## src/rtl/fetch_unit.sv

```systemverilog
// Instruction fetch unit: walks a word-addressed ROM from pc and buffers
// {pc, instruction} pairs in a small FIFO for the decode stage.
module fetch_unit #(
  parameter int           N         = 32,
  parameter int           INS       = 1000,
  parameter int           DEPTH     = 4,
  parameter logic [N-1:0] HALT_WORD = '1
) (
  input  logic         clk,
  input  logic         rst_n,
  output logic [N-1:0] pc,
  input  logic [N-1:0] instruction,
  input  logic         start,
  input  logic         redirect,
  input  logic [N-1:0] redirect_pc,
  output logic         out_valid,
  input  logic         out_ready,
  output logic [N-1:0] out_instr,
  output logic [N-1:0] out_pc,
  output logic         done
);

  localparam int           PW      = $clog2(DEPTH);
  localparam logic [N-1:0] INS_W   = N'(INS);
  localparam logic [N-1:0] LAST_PC = N'(INS - 1);
  localparam logic [PW:0]  FULL_CT = (PW + 1)'(DEPTH);

  typedef enum logic [1:0] {IDLE, FETCH, DONE} state_t;

  state_t        state, state_nxt;
  logic [N-1:0]  pc_nxt;
  logic [PW-1:0] head, tail;
  logic [PW:0]   count;
  logic [N-1:0]  instr_mem [DEPTH];
  logic [N-1:0]  pc_mem    [DEPTH];
  logic          pop, push, full, flush;

  assign out_valid = (count != '0);
  assign out_instr = instr_mem[head];
  assign out_pc    = pc_mem[head];
  assign done      = (state == DONE) && (count == '0);

  always_comb begin
    full      = (count == FULL_CT);
    flush     = redirect && (state != IDLE);
    pop       = out_valid && out_ready;
    // A pop frees a slot in the same cycle, so a full queue can still accept.
    push      = (state == FETCH) && !flush && (!full || pop);
    state_nxt = state;
    pc_nxt    = pc;
    case (state)
      IDLE: begin
        if (start) state_nxt = FETCH;
      end
      FETCH: begin
        if (push) begin
          if ((instruction == HALT_WORD) || (pc == LAST_PC)) state_nxt = DONE;
          else                                               pc_nxt    = pc + 1'b1;
        end
      end
      default: ;
    endcase
    // An out-of-range target parks in DONE so the ROM is never read there.
    if (flush) begin
      pc_nxt    = redirect_pc;
      state_nxt = (redirect_pc >= INS_W) ? DONE : FETCH;
    end
  end

  always_ff @(posedge clk or negedge rst_n) begin
    if (!rst_n) begin
      state <= IDLE;
      pc    <= '0;
      head  <= '0;
      tail  <= '0;
      count <= '0;
    end else begin
      state <= state_nxt;
      pc    <= pc_nxt;
      if (flush) begin
        head  <= '0;
        tail  <= '0;
        count <= '0;
      end else begin
        if (pop)  head <= head + 1'b1;
        if (push) tail <= tail + 1'b1;
        case ({push, pop})
          2'b10:   count <= count + 1'b1;
          2'b01:   count <= count - 1'b1;
          default: count <= count;
        endcase
      end
    end
  end

  always_ff @(posedge clk) begin
    if (push) begin
      instr_mem[tail] <= instruction;
      pc_mem[tail]    <= pc;
    end
  end

endmodule

```

## config.mk

```make
export PLATFORM = ihp-sg13g2
export DESIGN_NAME = fetch_unit
export DESIGN_NICKNAME = d
export VERILOG_FILES = /design/src/rtl/fetch_unit.sv
export SDC_FILE = /design/constraint.sdc
export NUM_CORES = 1
export LEC_CHECK = 0
export BUFFER_PORTS_ARGS = -buffer_cell sg13g2_buf_4
export CAP_MARGIN = 25
export CORE_UTILIZATION = 58
export DETAILED_ROUTE_END_ITERATION = 6
export HOLD_SLACK_MARGIN = 0.12
export PLACE_DENSITY = 0.93
export SYNTH_ARGS = -nofsm -noshare
export SYNTH_HDL_FRONTEND = slang
export SYNTH_SLANG_ARGS = --single-unit
```

## constraint.sdc

```tcl
create_clock -name clk -period 1.9 [get_ports clk]
set_input_delay 0.19 -clock clk [delete_from_list [all_inputs] [get_ports clk]]
set_output_delay 0.19 -clock clk [all_outputs]
set_load 0.01 [all_outputs]
```

# Word level (Yosys, flattened, before mapping)
# Memory sizes are Yosys's and may differ from the RTL's.
# Cells that the tools add are included.
[word_totals]
reg_bits = 41
ramBits = 256
inputBits = 69
output_inout_bits = 98
word_cells = 62
n_memories = 2
[mem_list]
columns = ["name", "words", "word_bits", "rd", "rd_ports_with_merged_regs", "wr", "line_no", "rtl"]
rows = [
  ["instr_mem", 4, 32, 1, 0, 1, "34", "logic [N-1:0] instr_mem [DEPTH];"],
  ["pc_mem", 4, 32, 1, 0, 1, "35", "logic [N-1:0] pc_mem [DEPTH];"],
]
[op_classes]
n_addsub = 5
n_lt_le_gt_ge = 1
eq_ne = 11
n_mux = 18
n_reduce_logical = 20
[ops]
columns = ["operator", "n"]
rows = [
  ["32-bit two-way mux", 4],
  ["32-bit by 1-bit adder with 32-bit output (second input constant)", 1],
  ["32-bit by 10-bit == test with 1-bit output (second input constant)", 1],
  ["32-bit == test (second input constant)", 1],
  ["32-bit by 10-bit >= comparator with 1-bit output (second input constant)", 1],
  ["2-bit two-way mux", 9],
  ["3-bit nonzero test", 3],
  ["2-bit nonzero test", 4],
  ["3-bit != test (second input constant)", 2],
  ["3-bit one-hot mux with 2 select lines", 1],
  ["1-bit logical AND", 5],
  ["2-bit by 1-bit adder with 2-bit output (second input constant)", 2],
  ["2-bit by 1-bit == test with 1-bit output (second input constant)", 2],
  ["2-bit == test (second input constant)", 2],
  ["2-bit one-hot mux with 2 select lines", 1],
  ["4-bit AND reduction", 1],
  ["3-bit by 1-bit adder with 3-bit output (second input constant)", 1],
  ["3-bit == test (second input constant)", 1],
  ["3-bit zero test", 1],
  ["3-bit two-way mux", 1],
  ["3-bit by 2-bit != test with 1-bit output (second input constant)", 1],
  ["3-bit AND reduction", 1],
  ["3-bit by 1-bit subtractor with 3-bit output (second input constant)", 1],
  ["1-bit zero test", 2],
  ["other kinds (4)", 6],
]

# Longest topological paths before layout
# Gate-level depths: netlist of the first run.
[logic_depth]
ltp_word = 8
ltp_mapped = 11
depth_no_buf = 6

# Worst setup path after synthesis of the first run
# Ideal clock, no wire load.
[synth_timing]
path_kind = "flip-flop to flip-flop"
from = "register pc[2]"
to = "register pc[20]"
setup_ps = 139
arrival_time_ps = 1321
required_time_ps = 1761
slack_ps = 440
path_stages_with_launch = 10
n_path_buf = 3
synth_period_minus_slack_ps = 1460
cell_sequence = "dfrbpq_1 buf_8 and3_1 buf_8 and3_1 nand3_1 buf_4 nor3_2 nand4_1 a221oi_1"
[synth_between]
elab_chain_len = 5
elab_cells_between_ends = 9
cone_classes = "1 x add/sub; 2 x eq/ne; 4 x mux; 2 x reduce/logical"
[synth_rtl]
columns = ["element", "line_no", "rtl"]
rows = [
  ["from (decl)", "11", "output logic [N-1:0] pc,"],
  ["from (signal assigned)", "79", "pc <= pc_nxt;"],
  ["32-bit by 1-bit adder with 32-bit output", "58", "else pc_nxt = pc + 1'b1;"],
  ["32-bit two-way mux", "57", "if ((instruction == HALT_WORD) || (pc == LAST_PC)) state_nxt = DONE;"],
  ["32-bit two-way mux", "56", "if (push) begin"],
  ["32-bit two-way mux", "51", "case (state)"],
  ["32-bit two-way mux", "64", "if (flush) begin"],
]
# Several ways; a longest one is shown, not always the timed one. The select of a mux whose other input is x is not followed.
# A chain may end at the register's enable or synchronous reset.

# Worst setup path in the final report of the first run
[layout_timing]
from = "input port instruction[31]"
to = "register pc[16]"
[layout_between]
elab_chain_len = 4
[layout_rtl]
columns = ["element", "line_no", "rtl"]
rows = [
  ["from (decl)", "12", "input logic [N-1:0] instruction,"],
  ["32-bit == test", "57", ""],
  ["1-bit logical OR", "57", ""],
  ["2-bit != test (no line)", "--", ""],
  ["3-bit AND reduction (no line)", "--", ""],
]
# Every way passes these cells.

==> results of run 1 <==
-- cell usage after synthesis, types with 6 or more instances --
library cell,number
buf_8,15
xnor2_1,16
inv_1,13
nand2_1,65
nand4_1,29
buf_4,6
and2_1,8
a21oi_1,9
buf_2,39
mux2_1,228
a22oi_1,8
o21ai_1,54
nand3_1,25
nor4_1,30
dfrbpq_1,297
buf_1,44
mux4_1,64
nor2_1,24
and4_1,6
nor3_1,14
-- per-layer routing --
| metal | vias to the layer above | part of all wire, % |
|---|---|---|
| Metal1 | 4992 | - |
| Metal5 | - | 0.030 |
| Metal4 | 2 | 4.2 |
| Metal3 | 407 | 42 |
| Metal2 | 4914 | 54 |
-- worst max-delay path by stage --
stage | startpoint | to | slack, ns
2_1_floorplan | pc[2]$_DFFE_PN0P_ | pc[20]$_DFFE_PN0P_ | 0.44
3_3_place_gp | instruction[22] | pc[1]$_DFFE_PN0P_ | 0.21
3_5_place_dp | instruction[22] | pc[16]$_DFFE_PN0P_ | 0.17
4_1_cts | instruction[22] | pc[16]$_DFFE_PN0P_ | 0.06
5_1_grt | instruction[10] | pc[13]$_DFFE_PN0P_ | 0.004
6_report | instruction[31] | pc[16]$_DFFE_PN0P_ | 0.1
-- flip-flops by register name, indices dropped and copies added (netlist names) --
register,count
pc_mem,128
instr_mem,128
pc,32
state,2
count,3
head,2
tail,2
-- cells by family (layout without fill, tap and decap cells) --
logic type / Yosys count / count (layout) / share of synthesized area (%)
xor+xnor: 21 / 21 / 1.193
other cells: 1 / 256 / 0.02839
flops: 297 / 297 / 56.92
buf+inv: 117 / 431 / 4.635
compound gates: 75 / 75 / 2.803
mux: 297 / 297 / 26.11
simple gates: 228 / 228 / 8.305
-- cell type report --
cell class              instances  area, sq um
clock inverters                 1        5.443
fillers                      1483        10600
flip-flops and latches        297        14550
multi-input cells             621         9830
tie cells                     256         1858
clock buffers                  50         2072
inverters                      13        70.76
repair buffers                367         4523
-- power breakdown --
group,total (mW),internal (mW),switching (mW)
Combinational,5.57,3.19,2.38
Sequential,11.2,10.5,0.696
Clock,5.34,3.47,1.87
-- worst min-delay path: stages --
cell and delay (ns):
buf_4 0.08, nor2_1 0.06, a221oi_1 0.07
-- what timing repair did --
item                                    in CTS  in global routing
gates resized for setup                      0                  1
endpoints found under the setup margin       0                  5
hold endpoints to repair                   160                  0
hold buffers                                63                  0
-- metrics by stage --
| stage | hold slack [ns] | setup slack, ns | instances |
|---|---|---|---|
| 2_1_floorplan | 0.2622 | 0.4398 | 1291 |
| 3_3_place_gp | 0.2707 | 0.2116 | 1491 |
| 3_5_place_dp | 0.2795 | 0.1652 | 1491 |
| 4_1_cts | 0.1210 | 0.05607 | 1605 |
| 5_1_grt | 0.1368 | 0.004308 | 1605 |
| 6_report | 0.1414 | 0.09679 | 1605 |
==> results_dict.tcl, run 1 <==
set metrics [dict create \
    final_common_cell "dfrbpq_1" \
    tightest_slew_ns 0.4539 \
    ant_nets 0 \
    die_area_sq_mm 0.05999 \
    cts_root_buf "buf_8" \
    routedLengthmetal2_um 30950 \
    finalHoldViolCount 0 \
    rr_worst_depth 7 \
    syn_area_sq_mm 0.02556 \
    drv_cap 0 \
    viasPerCell 6.427 \
    rsz0062_at_grt "no" \
    io_buffers 166 \
    gp_congestion 0.5909 \
    crit_fanout 8 \
    r2r-start "state[0]$_DFFE_PN0P_" \
    dpl_cell_area_sq_mm 0.02979 \
    fmax_mhz 554.6 \
    power_density_mw_per_mm2 672.2 \
    drv_fanout 0 \
    cts-htree-levels 3 \
    ys_seq_area_share_pct 56.92 \
    crit_buf_inv 5 \
    crit_required_ns 2.08 \
    worst-setup-path-type "primary input to register" \
    cpMostUsedCell "buf_1" \
    fin_util_pct 75.64 \
    finalInstanceArea_sq_mm 0.03291 \
    syn_inst 1036 \
    metal3_length_um 24140 \
    cts_sinks 297 \
    yosysWarningCount 1 \
    worstSetupEndpointType "register" \
    cpLargestDelayFamily "buffers and inverters" \
    cts-buffers-inserted 47 \
    grt_use_metal2_pct 32.73 \
    gr-usage-metal3_pct 18.35 \
    grt_antenna_before_repair 0 \
    wl_metal4_um 2418 \
    grt_pass1_vias 10770 \
    setup_viol 0 \
    dp_hpwl_um 39880 \
    hp-class "primary input to register" \
    vdd_drop_max_mv 12.93 \
    grt_pass1_wl_um 86220 \
    first_pass_iters 5 \
    antennaDiodeCount 0 \
    critPathSlowestCell "dlygate4sd3_1" \
    p_leak_nw 966.5 \
    core_sq_mm 0.04351 \
    skew_ns 0.008464 \
    globalRoutemetal4Util_pct 0.2592 \
    clock_path_buffers 3 \
    route.detailed.drc 0 \
    post-cts-setup-buffers 0 \
    routedWlPerCell_um 35.84 \
    grt_overflow 0 \
    start_kind "primary input" \
    die_y_um 244.9 \
    postSynthAreaPerCell_sq_um 24.67 \
    grt.total_usage_pct 12.44 \
    die_w_um 244.9 \
    status "complete, no violations" \
    slew_viol_final 0 \
    reg2reg_to "pc_mem[0][11]$_DFFE_PP_" \
    synth_ff_type "dfrbpq_1" \
    fin_setup_tns_ns 0 \
    drt-initial-drc-count 708 \
    worstHoldStart "redirect" \
    hold_depth 3 \
    tap-cell-count 0 \
    num_vias 10320 \
    crit_chain "dlygate4sd3_1 > buf_4 > nand4_1 > nor4_2 > buf_1 > and2_1 > buf_8 > buf_1 > nor4_1 > xnor2_1 > o21ai_1" \
    initial_core_util_pct 58.75 \
    power_mw 22.12 \
    synth_cell_type_count 35 \
    insertion_delay_ns 0.31 \
    synth_top_area_share_pct 56.92 \
    period_share_pct 94.91 \
    finalCriticalPeriod_ns 1.803 \
    final_cell_mix "dfrbpq_1, tiehi, mux2_1" \
    crit_arrival_ns 1.98 \
    clk_pin_slew_ns 0.03 \
    cpPeakStageDelay_ns 0.35 \
    wirelength_um 57530 \
    num_rows 55 \
    crit_cells 11 \
    relSlewSlack_pct 81.90 \
    synth.area.top_cells "dfrbpq_1, mux2_1, mux4_1" \
    io_pins 167 \
    area_delta_synth_final_pct 28.75 \
    synth_top_area_cell "dfrbpq_1" \
    drive_gt1_share_pct 15.58 \
    r2r_slack_ns 0.14 \
    cts_tree "done" \
    grt.busiest_layer "Metal2" \
    hold_end "state[1]$_DFFE_PN0P_" \
    grt_max_degree 9 \
    layout.nets 1672 \
    synth_seq_cells 297 \
]
(Power assumes the default switching activity.)
==> run 2, diff against run 1 <==
--- a/config.mk
+++ b/config.mk
@@ -7,10 +7,13 @@
 export LEC_CHECK = 0
 export BUFFER_PORTS_ARGS = -buffer_cell sg13g2_buf_4
 export CAP_MARGIN = 25
-export CORE_UTILIZATION = 58
+export CELL_PAD_IN_SITES_DETAIL_PLACEMENT = 0
+export CELL_PAD_IN_SITES_GLOBAL_PLACEMENT = 1
+export CORE_UTILIZATION = 50
 export DETAILED_ROUTE_END_ITERATION = 6
 export HOLD_SLACK_MARGIN = 0.12
 export PLACE_DENSITY = 0.93
+export RECOVER_POWER = 25
 export SYNTH_ARGS = -nofsm -noshare
 export SYNTH_HDL_FRONTEND = slang
 export SYNTH_SLANG_ARGS = --single-unit
==> results_dict.tcl, run 2 (synthesis gave the netlist of run 1 again) <==
set metrics [dict create \
    skew_ns 0.01244 \
    status "complete, no violations" \
    relSlewSlack_pct 77.45 \
    die_area_sq_mm 0.06817 \
    grt_antenna_before_repair 0 \
    antennaDiodeCount 0 \
    num_vias 9777 \
    slew_viol_final 0 \
    worstHoldStart "out_ready" \
    wl_metal4_um 1222 \
    r2r_slack_ns 0.18 \
    io_buffers 166 \
    worst-setup-path-type "primary input to register" \
    route.detailed.drc 0 \
    cts-buffers-inserted 47 \
    fin_util_pct 65.16 \
    rr_worst_depth 6 \
    dpl_cell_area_sq_mm 0.02987 \
    p_leak_nw 1362 \
    grt.total_usage_pct 9.766 \
    fin_ws_ns 0.1739 \
    area_delta_synth_final_pct 28.26 \
    drt-initial-drc-count 486 \
    p_int_mw 17.02 \
    finalCriticalPeriod_ns 1.726 \
    finalHoldViolCount 0 \
    hold_depth 4 \
    r2r-start "pc[2]$_DFFE_PN0P_" \
    final_common_cell "dfrbpq_1" \
    finalInstanceArea_sq_mm 0.03278 \
    viasPerCell 6.122 \
    start_kind "primary input" \
    routedLengthmetal2_um 27640 \
    dp_slack_ns 0.09596 \
    ant_nets 0 \
    grt_pass1_wl_um 78180 \
    clock_path_buffers 3 \
    crit_fanout 7 \
    fin_hold_ws_ns 0.1496 \
    wirelength_um 51440 \
    grt_pass1_vias 10580 \
    cts_sinks 297 \
    crit_arrival_ns 1.91 \
    first_pass_iters 5 \
    layout.nets 1664 \
    combPwrFrac_pct 24.0 \
    die_y_um 261.1 \
    cts_root_buf "buf_8" \
    worstSetupEndpointType "register" \
    rsz0062_at_grt "no" \
    gp_congestion 0.5487 \
    top_layer_used "Metal4" \
    cts-htree-levels 3 \
    routedWlPerCell_um 32.21 \
    cts_tree "done" \
    die_w_um 261.1 \
    tightest_slew_ns 0.5655 \
    insertion_delay_ns 0.31 \
    reg_top3 "instr_mem (128), pc_mem (128), pc (32)" \
    hp-class "primary input to register" \
    metal3_length_um 22570 \
    period_share_pct 90.85 \
    fmax_mhz 579.3 \
    grt_overflow 0 \
    swShare_pct 21.54 \
    io_pins 167 \
    crit_required_ns 2.08 \
    final_cell_mix "dfrbpq_1, tiehi, mux2_1" \
    p_switching_mw 4.673 \
    reg2reg_to "pc[11]$_DFFE_PN0P_" \
    seq_power_share_pct 51.5 \
    grt_max_degree 9 \
    clkPwrFrac_pct 24.5 \
    power_density_mw_per_mm2 661.8 \
    drive_gt1_share_pct 13.59 \
    initial_core_util_pct 50.80 \
    core_sq_mm 0.05031 \
    vdd_drop_max_mv 8.187 \
    clk_pin_slew_ns 0.03 \
    setup_viol 0 \
    drv_cap 0 \
    num_rows 59 \
    hold_end "head[1]$_DFFE_PN0P_" \
    dp_hpwl_um 38770 \
    tap-cell-count 0 \
    fin_setup_tns_ns 0 \
    drv_fanout 0 \
]
==> run 2: cell types whose count changed in the layout (fill, tap and decap cells not counted) <==
cell / before / now
dlygate4sd2_1: 0 / 18
buf_1: 114 / 119
buf_2: 20 / 24
buf_4: 168 / 126
buf_8: 11 / 16
dlygate4sd3_1: 63 / 65
==> run 2: worst max-delay path: stages <==
cell           delay [ns]
dlygate4sd3_1        0.35
buf_4                0.11
nand4_1              0.21
nor4_2               0.29
a221oi_1             0.26
and2_1               0.22
buf_1                0.13
nor3_1               0.09
nor4_1               0.07
==> run 2: final cells by class <==
cell class	instances	area, sq um
fillers	2196	17530
tie cells	256	1858
repair buffers	359	4398
inverters	13	70.76
multi-input cells	621	9830
flip-flops and latches	297	14550
clock inverters	1	5.443
clock buffers	50	2072
==> run 2: power by group through the flow <==
stage | registers (mW) | clock network (mW) | logic [mW]
after detailed placement | 11.2 | 0 | 5.31
final | 11.2 | 5.31 | 5.21
after CTS | 11.2 | 5.33 | 5.45
after global routing | 11.3 | 5.53 | 5.61
after global placement | 11.2 | 0 | 5.27
after floorplan | 11.0 | 0 | 3.36
==> run 2: worst max-delay path by stage <==
stage,from,end,slack (ns),depth (start not counted)
after floorplan,pc[2]$_DFFE_PN0P_,pc[20]$_DFFE_PN0P_,0.44,9
after global placement,instruction[27],pc[1]$_DFFE_PN0P_,0.20,8
after detailed placement,pc[2]$_DFFE_PN0P_,pc[20]$_DFFE_PN0P_,0.1,7
after CTS,pc[2]$_DFFE_PN0P_,pc[20]$_DFFE_PN0P_,0.08,7
after global routing,instruction[13],pc[9]$_DFFE_PN0P_,0.07,9
final,instruction[13],pc[1]$_DFFE_PN0P_,0.17,9
==> run 2: routing by layer <==
layer   vias to the layer above  track usage, %
Metal4                        0          0.1773
Metal1                     4964               -
Metal2                     4629           24.62
Metal5                        -               0
Metal3                      184           15.25
==> run 2: per-stage QoR <==
step                      instances  power [mW]
after floorplan                1291       14.35
after global placement         1480       16.46
after detailed placement       1480       16.55
after CTS                      1596       21.95
after global routing           1597       22.44
final                          1597       21.70
==> run 2: what timing repair did <==
action	CTS	global route
endpoints found under the hold margin	165	0
setup buffers	0	1
setup endpoints to repair	0	23
hold buffers	65	0
resized for setup	0	1
==> run 3, diff against run 2 <==
--- a/config.mk
+++ b/config.mk
@@ -9,10 +9,10 @@
 export CAP_MARGIN = 25
 export CELL_PAD_IN_SITES_DETAIL_PLACEMENT = 0
 export CELL_PAD_IN_SITES_GLOBAL_PLACEMENT = 1
-export CORE_UTILIZATION = 50
+export CORE_UTILIZATION = 25
 export DETAILED_ROUTE_END_ITERATION = 6
-export HOLD_SLACK_MARGIN = 0.12
-export PLACE_DENSITY = 0.93
+export HOLD_SLACK_MARGIN = 0.15
+export PLACE_DENSITY = 0.57
 export RECOVER_POWER = 25
 export SYNTH_ARGS = -nofsm -noshare
 export SYNTH_HDL_FRONTEND = slang
==> results_dict.tcl, run 3 (synthesis gave the netlist of run 1 again) <==
set metrics [dict create \
    status "complete, no violations" \
    power_density_mw_per_mm2 675.6 \
    drv_cap 0 \
    viasPerCell 5.844 \
    finalHoldViolCount 0 \
    die_area_sq_mm 0.1259 \
    slew_viol_final 0 \
    relSlewSlack_pct 81.01 \
    power_mw 22.44 \
    grt.total_usage_pct 5.874 \
    grt_max_degree 9 \
    fill_cells 6360 \
    wl_metal4_um 261 \
    period_share_pct 94.28 \
    crit_arrival_ns 1.94 \
    final_cell_mix "dfrbpq_1, tiehi, mux2_1" \
    first_pass_iters 4 \
    core_sq_mm 0.1014 \
    cts-buffers-inserted 47 \
    cts-htree-levels 3 \
    ant_nets 0 \
    tightest_slew_ns 0.4762 \
    crit_fanout 8 \
    io_buffers 166 \
    finalCriticalPeriod_ns 1.791 \
    tap-cell-count 0 \
    route.detailed.drc 0 \
    area_delta_synth_final_pct 29.93 \
    clock_path_buffers 3 \
    gp_congestion 0.5676 \
    routedLengthmetal2_um 25960 \
    start_kind "primary input" \
    insertion_delay_ns 0.27 \
    drt-initial-drc-count 366 \
    metal3_length_um 30630 \
    fmax_mhz 558.3 \
    grt_overflow 0 \
    dp_cells 1500 \
    num_vias 9467 \
    initial_core_util_pct 25.22 \
    setup_viol 0 \
    dp_hpwl_um 43950 \
    worst-setup-path-type "primary input to register" \
    wirelength_um 56860 \
    routedWlPerCell_um 35.10 \
    die_w_um 354.8 \
    reg_top3 "instr_mem (128), pc_mem (128), pc (32)" \
    hp-class "primary input to register" \
    grt_antenna_before_repair 0 \
    grt_pass1_vias 10780 \
    top_layer_used "Metal4" \
    drive_gt1_share_pct 14.14 \
    p_leak_nw 4496 \
    cts_root_buf "buf_16" \
    layout.nets 1687 \
    final_cell_count_no_fill 1620 \
    die_y_um 354.8 \
    drv_fanout 0 \
    clk_pin_slew_ns 0.03 \
    crit_required_ns 2.05 \
    final_common_cell "dfrbpq_1" \
    antennaDiodeCount 0 \
    io_pins 167 \
    grt_pass1_wl_um 83810 \
    worstSetupEndpointType "register" \
    vdd_drop_max_mv 25.02 \
    r2r_slack_ns 0.21 \
    num_rows 84 \
    skew_ns 0.006229 \
    cts_sinks 297 \
    cts_tree "done" \
]
==> run 3: cell count changes in the layout (fill, tap and decap cells not counted) <==
cell,previous run,this run
buf_2,24,25
dlygate4sd2_1,18,12
buf_4,126,136
dlygate4sd3_1,65,67
buf_1,119,134
buf_16,41,50
buf_8,16,8
==> run 3: final timing paths <==
kind | from | to | depth (start not counted)
max | instruction[4] | pc[9]$_DFFE_PN0P_ | 11
min | start | state[0]$_DFFE_PN0P_ | 4
max reg2reg | state[0]$_DFFE_PN0P_ | pc_mem[1][30]$_DFFE_PP_ | 8
min reg2reg | pc_mem[3][23]$_DFFE_PP_ | pc_mem[3][23]$_DFFE_PP_ | 2
max in group asynchronous | rst_n | tail[0]$_DFFE_PN0P_ | 4
min in group asynchronous | rst_n | pc[16]$_DFFE_PN0P_ | 2
==> run 3: power breakdown <==
| group | switching (mW) | internal [mW] | total, mW |
|---|---|---|---|
| combinational | 2.44 | 3.10 | 5.54 |
| sequential | 0.571 | 10.5 | 11.1 |
| clock | 1.98 | 3.83 | 5.81 |
==> run 3: per-layer routing <==
layer	GRT usage [%]	up-vias
Metal5	0	-
Metal4	0	0
Metal3	11.43	53
Metal2	12.01	4386
Metal1	-	5028
==> run 3: cell type report <==
cell class | instances | area, sq um | share of cell area (%)
flip-flops and latches | 297 | 14550 | 43.81
multi-input cells | 621 | 9830 | 29.60
repair buffers | 382 | 4630 | 13.94
clock buffers | 50 | 2268 | 6.829
tie cells | 256 | 1858 | 5.594
inverters | 13 | 70.76 | 0.2131
clock inverters | 1 | 5.443 | 0.01639
==> run 3: repair_timing <==
item                                    4_1_cts  5_1_grt
hold endpoints to repair                    164        0
hold buffers                                 67        0
endpoints found under the setup margin        0       20
setup buffers                                 0        2
gates resized for setup                       0        1
==> run 3: worst max-delay path, stage by stage <==
cell and delay, ns:
dlygate4sd3_1 0.36, buf_4 0.11, nand4_1 0.23, nor4_2 0.25, buf_1 0.15, a221oi_1 0.10, buf_4 0.12, and2_1 0.17
buf_1 0.11, a22oi_1 0.09, o21ai_1 0.06
==> run 3: per-stage QoR <==
stage	instance area [sq um]	setup WS, ns	TNS, ns	utilization, %	hold WS (ns)
floorplan	27410	0.4398	0	-	0.2622
global placement	30000	0.07903	0	29.60	0.2719
detailed placement	30000	0.09190	0	29.60	0.2763
CTS	33370	0.03734	0	32.93	0.1534
global route	33210	-0.004627	-0.004627	32.77	0.1762
finish	33210	0.1088	0	32.77	0.1992
